**config.mk**
```make
export PLATFORM = asap7
export DESIGN_NAME = toy_ld_align_flat
export DESIGN_NICKNAME = d
export VERILOG_FILES = /design/src/rtl/toy_ld_align_if.sv /design/src/rtl/toy_ld_align.sv /design/src/flat_wrapper.sv
export SDC_FILE = /design/constraint.sdc
export NUM_CORES = 1
export LEC_CHECK = 0
export BUFFER_PORTS_ARGS = -buffer_cell BUFx2_ASAP7_75t_R
export CORE_ASPECT_RATIO = 0.8
export CORE_MARGIN = 1
export CORE_UTILIZATION = 52
export CORNER = TC
export CTS_CLUSTER_DIAMETER = 5
export CTS_CLUSTER_SIZE = 8
export DETAILED_ROUTE_END_ITERATION = 10
export GPL_ROUTABILITY_DRIVEN = 0
export PLACE_DENSITY_LB_ADDON = 0.25
export SYNTH_ARGS = -nofsm -noshare
export SYNTH_HDL_FRONTEND = slang
export SYNTH_SLANG_ARGS = --single-unit
```
**constraint.sdc**
```tcl
# times in ps, capacitances in fF
create_clock -name clk -period 240 [get_ports clk]
set_input_delay 0 -clock clk [delete_from_list [all_inputs] [get_ports clk]]
set_output_delay 0 -clock clk [all_outputs]
set_load 5 [all_outputs]
```
**src/rtl/toy_ld_align_if.sv**
```systemverilog
// rtl/toy_ld_align_if.sv - load response / writeback bus bundle for toy_ld_align
interface toy_ld_align_if #(
   parameter int DATA_WIDTH = 32,
   parameter int SB_WIDTH   = 22
);
   logic                  s_ack_vld;
   logic                  s_ack_rdy;
   logic [DATA_WIDTH-1:0] s_ack_data;
   logic [SB_WIDTH-1:0]   s_ack_sideband;
   logic                  m_wb_vld;
   logic                  m_wb_rdy;
   logic [DATA_WIDTH-1:0] m_wb_data;
   logic [5:0]            m_wb_rd;
   logic [5:0]            m_wb_inst_id;
   logic                  m_wb_int_en;
   logic                  m_wb_fp_en;
   logic                  m_wb_err;

   modport master (
      output s_ack_vld, s_ack_data, s_ack_sideband, m_wb_rdy,
      input  s_ack_rdy, m_wb_vld, m_wb_data, m_wb_rd, m_wb_inst_id,
             m_wb_int_en, m_wb_fp_en, m_wb_err
   );

   modport slave (
      input  s_ack_vld, s_ack_data, s_ack_sideband, m_wb_rdy,
      output s_ack_rdy, m_wb_vld, m_wb_data, m_wb_rd, m_wb_inst_id,
             m_wb_int_en, m_wb_fp_en, m_wb_err
   );
endinterface

```
**src/rtl/toy_ld_align.sv**
```systemverilog
// rtl/toy_ld_align.sv - load data aligner/extender with 2-entry writeback FIFO and load counter
module toy_ld_align #(
   parameter int DATA_WIDTH      = 32,
   parameter int SB_WIDTH        = 22,
   parameter int MAX_OUTSTANDING = 4
) (
   input  logic         clk,
   input  logic         rst_n,
   input  logic         s_req_fire,
   toy_ld_align_if.slave bus,
   output logic [2:0]   ld_cnt,
   output logic         req_credit
);
   typedef struct packed {
      logic [DATA_WIDTH-1:0] data;
      logic [5:0]            rd;
      logic [5:0]            inst_id;
      logic                  int_en;
      logic                  fp_en;
      logic                  err;
   } entry_t;

   entry_t                mem [2];
   entry_t                new_e;
   entry_t                head;
   logic [1:0]            count;
   logic                  wr_ptr;
   logic                  rd_ptr;
   logic                  ack_fire;
   logic                  wb_fire;
   logic [1:0]            off;
   logic [2:0]            funct3;
   logic [DATA_WIDTH-1:0] shifted;
   logic [DATA_WIDTH-1:0] val;
   logic                  bad;
   logic                  unused_sb;

   assign unused_sb = ^bus.s_ack_sideband[SB_WIDTH-1:19];

   assign off     = bus.s_ack_sideband[18:17];
   assign funct3  = bus.s_ack_sideband[2:0];
   assign shifted = bus.s_ack_data >> {off, 3'b000};

   always_comb begin
      val = '0;
      bad = 1'b0;
      case (funct3)
         3'b000: val = {{(DATA_WIDTH-8){shifted[7]}}, shifted[7:0]};
         3'b100: val = {{(DATA_WIDTH-8){1'b0}}, shifted[7:0]};
         3'b001: begin
            bad = (off == 2'd3);
            val = {{(DATA_WIDTH-16){shifted[15]}}, shifted[15:0]};
         end
         3'b101: begin
            bad = (off == 2'd3);
            val = {{(DATA_WIDTH-16){1'b0}}, shifted[15:0]};
         end
         3'b010: begin
            bad = (off != 2'd0);
            val = bus.s_ack_data;
         end
         default: bad = 1'b1;
      endcase
   end

   // Faulting loads still carry rd/inst_id so the pipeline can retire them with an exception.
   always_comb begin
      new_e         = '0;
      new_e.data    = bad ? '0 : val;
      new_e.rd      = bus.s_ack_sideband[10:5];
      new_e.inst_id = bus.s_ack_sideband[16:11];
      new_e.int_en  = ~bad & bus.s_ack_sideband[4];
      new_e.fp_en   = ~bad & bus.s_ack_sideband[3];
      new_e.err     = bad;
   end

   assign bus.s_ack_rdy = ~count[1];
   assign bus.m_wb_vld  = (count != 2'd0);
   assign ack_fire      = bus.s_ack_vld & bus.s_ack_rdy;
   assign wb_fire       = bus.m_wb_vld & bus.m_wb_rdy;

   assign head              = bus.m_wb_vld ? mem[rd_ptr] : '0;
   assign bus.m_wb_data     = head.data;
   assign bus.m_wb_rd       = head.rd;
   assign bus.m_wb_inst_id  = head.inst_id;
   assign bus.m_wb_int_en   = head.int_en;
   assign bus.m_wb_fp_en    = head.fp_en;
   assign bus.m_wb_err      = head.err;

   assign req_credit = (ld_cnt < 3'(MAX_OUTSTANDING));

   always_ff @(posedge clk) begin
      if (rst_n && ack_fire) begin
         mem[wr_ptr] <= new_e;
      end
   end

   always_ff @(posedge clk) begin
      if (!rst_n) begin
         count  <= 2'd0;
         wr_ptr <= 1'b0;
         rd_ptr <= 1'b0;
         ld_cnt <= 3'd0;
      end else begin
         if (ack_fire) wr_ptr <= ~wr_ptr;
         if (wb_fire)  rd_ptr <= ~rd_ptr;
         case ({ack_fire, wb_fire})
            2'b10:   count <= count + 2'd1;
            2'b01:   count <= count - 2'd1;
            default: count <= count;
         endcase
         if (s_req_fire && !wb_fire && (ld_cnt < 3'(MAX_OUTSTANDING))) begin
            ld_cnt <= ld_cnt + 3'd1;
         end else if (wb_fire && !s_req_fire && (ld_cnt != 3'd0)) begin
            ld_cnt <= ld_cnt - 3'd1;
         end
      end
   end
endmodule

```
**src/flat_wrapper.sv**
```systemverilog
// flat-port wrapper written by rule: the top's interface ports become plain ports
module toy_ld_align_flat 
#(
   parameter int DATA_WIDTH      = 32,
   parameter int SB_WIDTH        = 22,
   parameter int MAX_OUTSTANDING = 4
)
  (clk, rst_n, s_req_fire, ld_cnt, req_credit, bus_s_ack_vld, bus_s_ack_data, bus_s_ack_sideband, bus_m_wb_rdy, bus_s_ack_rdy, bus_m_wb_vld, bus_m_wb_data, bus_m_wb_rd, bus_m_wb_inst_id, bus_m_wb_int_en, bus_m_wb_fp_en, bus_m_wb_err);
  toy_ld_align_if #(.DATA_WIDTH(DATA_WIDTH), .SB_WIDTH(SB_WIDTH)) bus_i ();
  input  logic clk;
  input  logic rst_n;
  input  logic s_req_fire;
  output logic [2:0] ld_cnt;
  output logic req_credit;
  input wire logic [$bits(bus_i.s_ack_vld)-1:0] bus_s_ack_vld;
  input wire logic [$bits(bus_i.s_ack_data)-1:0] bus_s_ack_data;
  input wire logic [$bits(bus_i.s_ack_sideband)-1:0] bus_s_ack_sideband;
  input wire logic [$bits(bus_i.m_wb_rdy)-1:0] bus_m_wb_rdy;
  output wire logic [$bits(bus_i.s_ack_rdy)-1:0] bus_s_ack_rdy;
  output wire logic [$bits(bus_i.m_wb_vld)-1:0] bus_m_wb_vld;
  output wire logic [$bits(bus_i.m_wb_data)-1:0] bus_m_wb_data;
  output wire logic [$bits(bus_i.m_wb_rd)-1:0] bus_m_wb_rd;
  output wire logic [$bits(bus_i.m_wb_inst_id)-1:0] bus_m_wb_inst_id;
  output wire logic [$bits(bus_i.m_wb_int_en)-1:0] bus_m_wb_int_en;
  output wire logic [$bits(bus_i.m_wb_fp_en)-1:0] bus_m_wb_fp_en;
  output wire logic [$bits(bus_i.m_wb_err)-1:0] bus_m_wb_err;
  assign bus_i.s_ack_vld = bus_s_ack_vld;
  assign bus_i.s_ack_data = bus_s_ack_data;
  assign bus_i.s_ack_sideband = bus_s_ack_sideband;
  assign bus_i.m_wb_rdy = bus_m_wb_rdy;
  assign bus_s_ack_rdy = bus_i.s_ack_rdy;
  assign bus_m_wb_vld = bus_i.m_wb_vld;
  assign bus_m_wb_data = bus_i.m_wb_data;
  assign bus_m_wb_rd = bus_i.m_wb_rd;
  assign bus_m_wb_inst_id = bus_i.m_wb_inst_id;
  assign bus_m_wb_int_en = bus_i.m_wb_int_en;
  assign bus_m_wb_fp_en = bus_i.m_wb_fp_en;
  assign bus_m_wb_err = bus_i.m_wb_err;
  toy_ld_align #(.DATA_WIDTH(DATA_WIDTH), .SB_WIDTH(SB_WIDTH), .MAX_OUTSTANDING(MAX_OUTSTANDING)) u_core (.clk(clk), .rst_n(rst_n), .s_req_fire(s_req_fire), .bus(bus_i), .ld_cnt(ld_cnt), .req_credit(req_credit));
endmodule
```
==> results.md, run 1 <==
- Final instance area: 112 um^2
- Unrepaired setup endpoints after global routing: true
- Global-route wire length before repair: roughly 3.3 mm
- Final Max Slew Viols: 0
- Period minus WS final: about 290 ps
- Ys Warns: 1
- DRC errors left: 0
- VDD IR-drop max: around 6.7 mV
- FF-to-FF End: u_core.ld_cnt[2]$_SDFFE_PN0P_
- Max Fclk: about 3400 MHz
- WP buf/inv: 2
- Path length in cells of the critical path: 3
- Synth top area cells: DFFHQNx1, NAND2x1, OA211x2, AOI221x1, AO21x1
- Worst-path maximum fanout: between 60 and 70
- Sequential-to-total area share from yosys stat: 36.4%
- Area delta synth->final: 37.0%
- PD cells: 15300 nW/um^2
- DP HPWL: 1.35 mm
- Share of cells above drive strength 1: between 50% and 60%
- Top cells by count, synth: DFFHQNx1, NAND2x1, INVx1
- Reg2Reg Depth: 9
- Core Box Area: roughly 150 um^2
- Largest net degree at the start of global routing: between 60 and 70
- Most used DFF post-synth: DFFHQNx1
- Die W: roughly 16 um
- Final WL: ~2.1 mm
- Cell with the most instances after synthesis: DFFHQNx1
- Synth area leader: DFFHQNx1
- Chip height: 13.2 um
- Post-DRT Antenna Nets: 0
- End point of the critical path: bus_m_wb_data[23]
- Hold Vio Cnt, Final: 0
- DR vias/cell: about 7.4
- CP top delay family: flip-flops
- Synth Register Bits: ~100
- Max-cap viol count: 0
- Port Buffers: between 100 and 150
- Drt pass-1 iters: 4
- Outcome: complete, but fails checks
- Synthesized netlist cell count: 626
- Post-DP Area: slightly above 90 um^2
- Syn_area_per_cell: approximately 0.13 um^2
- Synth unique cells: 30
- RR Startpoint: u_core.count[1]$_SDFFE_PN0P_
- Setup Viol. Count Final: about 110
- Tcrit/Tclk final: 121%
- Aggregate global-route resource usage: between 10% and 20%
- Synthesized Nets: approximately 690
- Hold_ws: between 1 and 1.5 ps
- Failing checks: negative setup slack
- TritonCTS buffer count: 9
- Clk Latency, worst-skew pair: ~66 ps
- Hold crit path type: primary input to flip-flop
- R2r setup slk: -35 ps
- Worst Path Required: between 200 and 250 ps
- Starting Density: between 50% and 60%
- Die area: ~210 um^2
- CP Cell Sequence: BUFx12f > OA211x2 > BUFx6f
- Clock slew at reported path FFs: about 30 ps
- Vias: ~7100
- Mapped Area: just over 80 um^2
- Slew margin rel.: between 60% and 70%
- Wire length per cell: between 2 and 2.5 um
- Vias in the first global route: between 6000 and 7000
- Worst Setup Start Kind: flip-flop
- Setup ws final: -50.2 ps
- Max incr delay on CP: slightly below 80 ps
- Clk sinks: around 100
- Nets: around 940
- Worst Setup End Kind: output port
- CP max stage cell: DFFHQNx3
- Asr flop ratio synth: 0%
- Grt ovf: 0
- Leakage: roughly 110 nW
- Top-Level Pins: about 110
- CP Data Arrival Time: approximately 290 ps
- Area share of the leading cell type in the synthesized netlist: a little over a third
- Root buffer cell: BUFx4
- Slew @ Worst Pin: ~110 ps
- Antenna Cells: 0
- CTS tree: built
- Clock Skews: 3.42 ps
- Initial DRC count: 170
- CTS H-Tree Depth: 3
- Max Buffers Root-to-Sink: 2
- Final core occ: between 70 and 80%
- FP Rows: a little over 40
- Crit Path Category: flip-flop to output port
==> metrics by stage <==
step | setup TNS [ps] | power [mW] | setup slack (ps) | cells
after CTS | -2074 | 1.70 | -43.7 | 956
after floorplan | -749 | 1.20 | -34.4 | 626
after detailed placement | -451 | 1.30 | -12.5 | 810
after global routing | -3438 | 1.76 | -53.9 | 969
final | -2581 | 1.72 | -50.2 | 969
after global placement | -273 | 1.30 | -8.18 | 810
==> metal layers <==
layer / track usage (%) / wire length [um] / vias to the layer above
M6: 0 / 0 / 0
M3: 23.4 / 1010 / 574
M2: 26.1 / 730 / 3750
M4: 3.91 / 262 / 99
M5: 4.25 / 101 / 0
M1: - / - / 2702
M7: 0 / 0 / -
==> placed cells by master, fill, tap and decap left out, types with 7 or more instances in the layout <==
| cell type | count |
|---|---|
| BUFx2 | 189 |
| AO32x1 | 8 |
| BUFx6f | 72 |
| NAND2x1 | 80 |
| AND3x1 | 22 |
| BUFx3 | 26 |
| BUFx4 | 9 |
| AOI221x1 | 33 |
| DFFHQNx1 | 100 |
| AO221x2 | 16 |
| AOI21x1 | 17 |
| OA211x2 | 58 |
| INVx1 | 71 |
| NOR2x1 | 17 |
| BUFx12f | 7 |
| AND2x2 | 35 |
| AO211x2 | 7 |
| OA21x2 | 10 |
| AO21x1 | 63 |
==> what timing repair did <==
action                                  in CTS  in global routing
setup buffers                                2                  6
pin swaps                                    5                  3
endpoints found under the setup margin     127                100
gates resized for setup                    165                 26
cloned                                       4                  4
endpoints found under the hold margin      100                  6
hold buffers                               125                  6
==> worst register-to-register path, stage delays in order (launching register included) <==
cell and delay, ps:
DFFHQNx2 64, BUFx3 24, AND2x4 20, BUFx3 18, BUFx6f 16, BUFx6f 15
OR4x1 40, AO21x1 25, XNOR2x2 28, AND2x2 18
==> area by class of cell <==
type,count,area [um^2]
Clock inverter,3,0.787
Inverter,74,3.31
Multi-Input combinational cell,399,45.2
Timing Repair Buffer,297,28.7
Tap cell,82,2.39
Sequential cell,102,29.8
Clock buffer,12,1.68
Fill cell,720,42.9
==> registers in the layout (all words and copies together) (netlist names), named ones only <==
signal         count
u_core.mem        94
u_core.rd_ptr      1
u_core.ld_cnt      3
u_core.wr_ptr      1
u_core.count       2
==> power breakdown <==
part | internal (mW) | switching (mW) | total [mW]
Combinational | 0.320 | 0.278 | 0.598
Clock | 0.144 | 0.182 | 0.326
Sequential | 0.711 | 0.0814 | 0.792
==> worst min path at each step <==
stage               slack (ps)  cells past startpoint             startpoint                          end
finish                       1                      5     bus_s_ack_data[14]  u_core.mem[1][29]$_DFFE_PP_
global route               0.2                      5     bus_s_ack_data[14]  u_core.mem[0][29]$_DFFE_PP_
CTS                       0.08                      5  bus_s_ack_sideband[9]  u_core.mem[0][13]$_DFFE_PP_
detailed placement          27                      2  bus_s_ack_sideband[7]  u_core.mem[0][11]$_DFFE_PP_
global placement            26                      2  bus_s_ack_sideband[7]  u_core.mem[0][11]$_DFFE_PP_
floorplan                    2                      1                  rst_n                    flip-flop
==> cells by family (layout without fill, tap and decap cells) <==
kind of cell	count (synthesis)	in the layout	synth area share, %
compound gates	218	218	34.4
xor+xnor	3	3	0.589
fa+ha+maj	1	1	0.250
buf+inv	126	386	9.23
flops	102	102	36.4
simple gates	176	177	19.1
Power figures use the tool's default switching activity.
==> run 2: changes to the inputs <==
CTS_CLUSTER_DIAMETER = 50   (was 5)
REMOVE_ABC_BUFFERS = 1   (was default)
==> run 2 against run 1 <==
The flow still finishes with violations (negative setup slack). Fmax increased by 4.5%. Worst hold slack improved by 1.2 ps. Power down 3.6%. Combinational power fell by 1%. Register-to-register slack improved by 19 ps. Setup slack improved by 13 ps. Global-route usage up 0.28 points. Non-clock buffer count increased by 4. First-iteration DRC count grew 17%.
==> results.md, run 2 (synthesis gave the netlist of run 1 again) <==
- Outcome: complete, but fails checks
- Failing checks: negative setup slack
- Commonest non-fill, non-tap cell in the layout: BUFx2
- Largest Register: u_core.mem
- Commonest cells after routing, fill and taps aside: BUFx2, DFFHQNx1, NAND2x1
- Top-Level Pins: 112 (unchanged)
- CP Data Arrival Time: 278 ps (-13 ps)
- Worst Setup Start Kind: flip-flop
- Slew @ Worst Pin: 91.9 ps (-21.9 ps)
- Max Fclk: 3600 MHz (+4.5%)
- Largest net degree at the start of global routing: 37 (-46%)
- Vias in the first global route: 6734 (+0.94%)
- M4 routed WL: 238 um (-9.2%)
- VDD IR-drop max: 5.16 mV (-23%)
- Root buffer cell: BUFx4
- Port Buffers: 108 (unchanged)
- Area delta synth->final: 35.3%
- DP HPWL: 1.33 mm (-2.1%)
- Hold Vio Cnt, Final: 0 (unchanged)
- Antenna Cells: 0 (unchanged)
- Routed length on M3: 1.04 mm (+3.1%)
- Setup TNS: -1682 ps (+898 ps)
- Worst Setup End Kind: output port
- Crit Path Category: flip-flop to output port
- Period minus WS final: 278 ps (-12.6 ps)
- Worst Setup SP: u_core.count[1]$_SDFFE_PN0P_
- Initial DRC count: 199 (+17%)
- Unrepaired setup endpoints after global routing: true
- Vias: 7093 (-0.45%)
- Share of cells above drive strength 1: 52.3% (about the same)
- Clk Latency, worst-skew pair: 68 ps (+2 ps)
- Post-DRT Antenna Nets: 0 (unchanged)
- Worst-path maximum fanout: 12 (-82%)
- CTS tree: built
- Setup Viol. Count Final: 62 (-43%)
- Final Max Slew Viols: 0 (unchanged)
- Core Box Area: 155 um^2 (unchanged)
- Max-cap viol count: 0 (unchanged)
- TritonCTS buffer count: 9 (unchanged)
- Tcrit/Tclk final: 116% (-5.2 points)
- CTS H-Tree Depth: 3 (unchanged)
- Aggregate global-route resource usage: 12.1% (+0.28 points)
- PD cells: 15000 nW/um^2 (-2.4%)
- DRC errors left: 0 (unchanged)
- M2 WL: 755 um (+3.4%)
- Chip height: 13.2 um (unchanged)
- Clk sinks: 102 (unchanged)
- Die area: 212 um^2 (unchanged)
- Max Buffers Root-to-Sink: 2 (unchanged)
- Starting Density: 52.8% (unchanged)
- Slew margin rel.: 71.3% (+6.9 points)
- Wire length per cell: 2.16 um (-0.46%)
- RR Startpoint: u_core.count[1]$_SDFFE_PN0P_
- Clock slew at reported path FFs: 31 ps (about the same)
- Biggest regs: u_core.mem (94), u_core.ld_cnt (3), u_core.count (2)
- Final WL: 2.10 mm (about the same)
- Worst hold path startpoint: bus_s_ack_sideband[7]
- Pre-CTS setup slack: -8.42 ps (+4.10 ps)
- Nets: 946 (+0.32%)
- FP Rows: 41 (unchanged)
- Drt pass-1 iters: 4 (unchanged)
- Leakage: 107 nW (-2.4%)
- Hold crit path type: primary input to flip-flop
- Grt ovf: 0 (unchanged)
- DR vias/cell: 7.29 (-0.86%)
- Max reg flops: 94 (unchanged)
- Setup ws final: -37.7 ps (+12.6 ps)
- Total power: 1.66 mW (-3.6%)
- Clock Skews: 4.96 ps (+1.54 ps)
- Top Layer Used: M5
- Die W: 16.0 um (unchanged)
- Global-route wire length before repair: 3.34 mm (+2.6%)
- Worst Path Required: 240 ps (about the same)
==> run 2: what timing repair did <==
action | 4_1_cts | 5_1_grt
pin swaps | 8 | 6
hold endpoints to repair | 100 | 8
setup buffers | 3 | 2
resized for setup | 167 | 12
hold buffers | 134 | 4
gates cloned | 4 | 0
endpoints found under the setup margin | 73 | 76
==> run 2: final cells by class <==
cell class	count	area, um^2
sequential	102	29.8
clock inverter	5	0.729
inverter	74	3.28
timing repair buffer	301	28.4
fill	716	44.3
multi-input combinational	398	44.9
clock buffer	11	1.11
tap	82	2.39
==> run 2: per-layer routing <==
metal | vias to the layer above | global-route usage (%)
M7 | - | 0
M2 | 3800 | 26.7
M6 | 0 | 0
M1 | 2708 | -
M3 | 501 | 24.7
M5 | 0 | 2.96
M4 | 84 | 4.44
==> run 2: worst max-delay path, stage by stage, from the launching register on <==
cell      delay, ps
DFFHQNx1         59
AND2x2           27
INVx2            10
BUFx6f           24
BUFx12f          23
OA211x2          39
BUFx6f           22
==> run 2: worst paths after layout <==
kind	to	slack [ps]	cells after the start
setup / recovery	bus_m_wb_data[4]	-38	6
setup reg to reg	u_core.ld_cnt[2]$_SDFFE_PN0P_	-16	9
hold / removal	u_core.mem[0][11]$_DFFE_PP_	3	5
hold reg to reg	u_core.mem[1][22]$_DFFE_PP_	53	1
==> run 2: power by group <==
| group | leakage, nW | switching, mW | total (mW) | internal [mW] |
|---|---|---|---|---|
| Sequential | 23.3 | 0.0771 | 0.788 | 0.711 |
| Clock | 1.92 | 0.183 | 0.277 | 0.0932 |
| Combinational | 82.0 | 0.277 | 0.591 | 0.315 |
==> run 2: through the flow <==
stage | hold WS (ps) | cell area, um^2 | utilization [%] | std cells
final | 2.56 | 111 | 71.4 | 973
after global placement | 26.9 | 92.9 | 60.0 | 812
after floorplan | 1.85 | 77.4 | - | 574
after global routing | 0.567 | 111 | 71.4 | 973
after detailed placement | 26.6 | 92.9 | 60.0 | 812
after CTS | 0.163 | 110 | 70.9 | 969
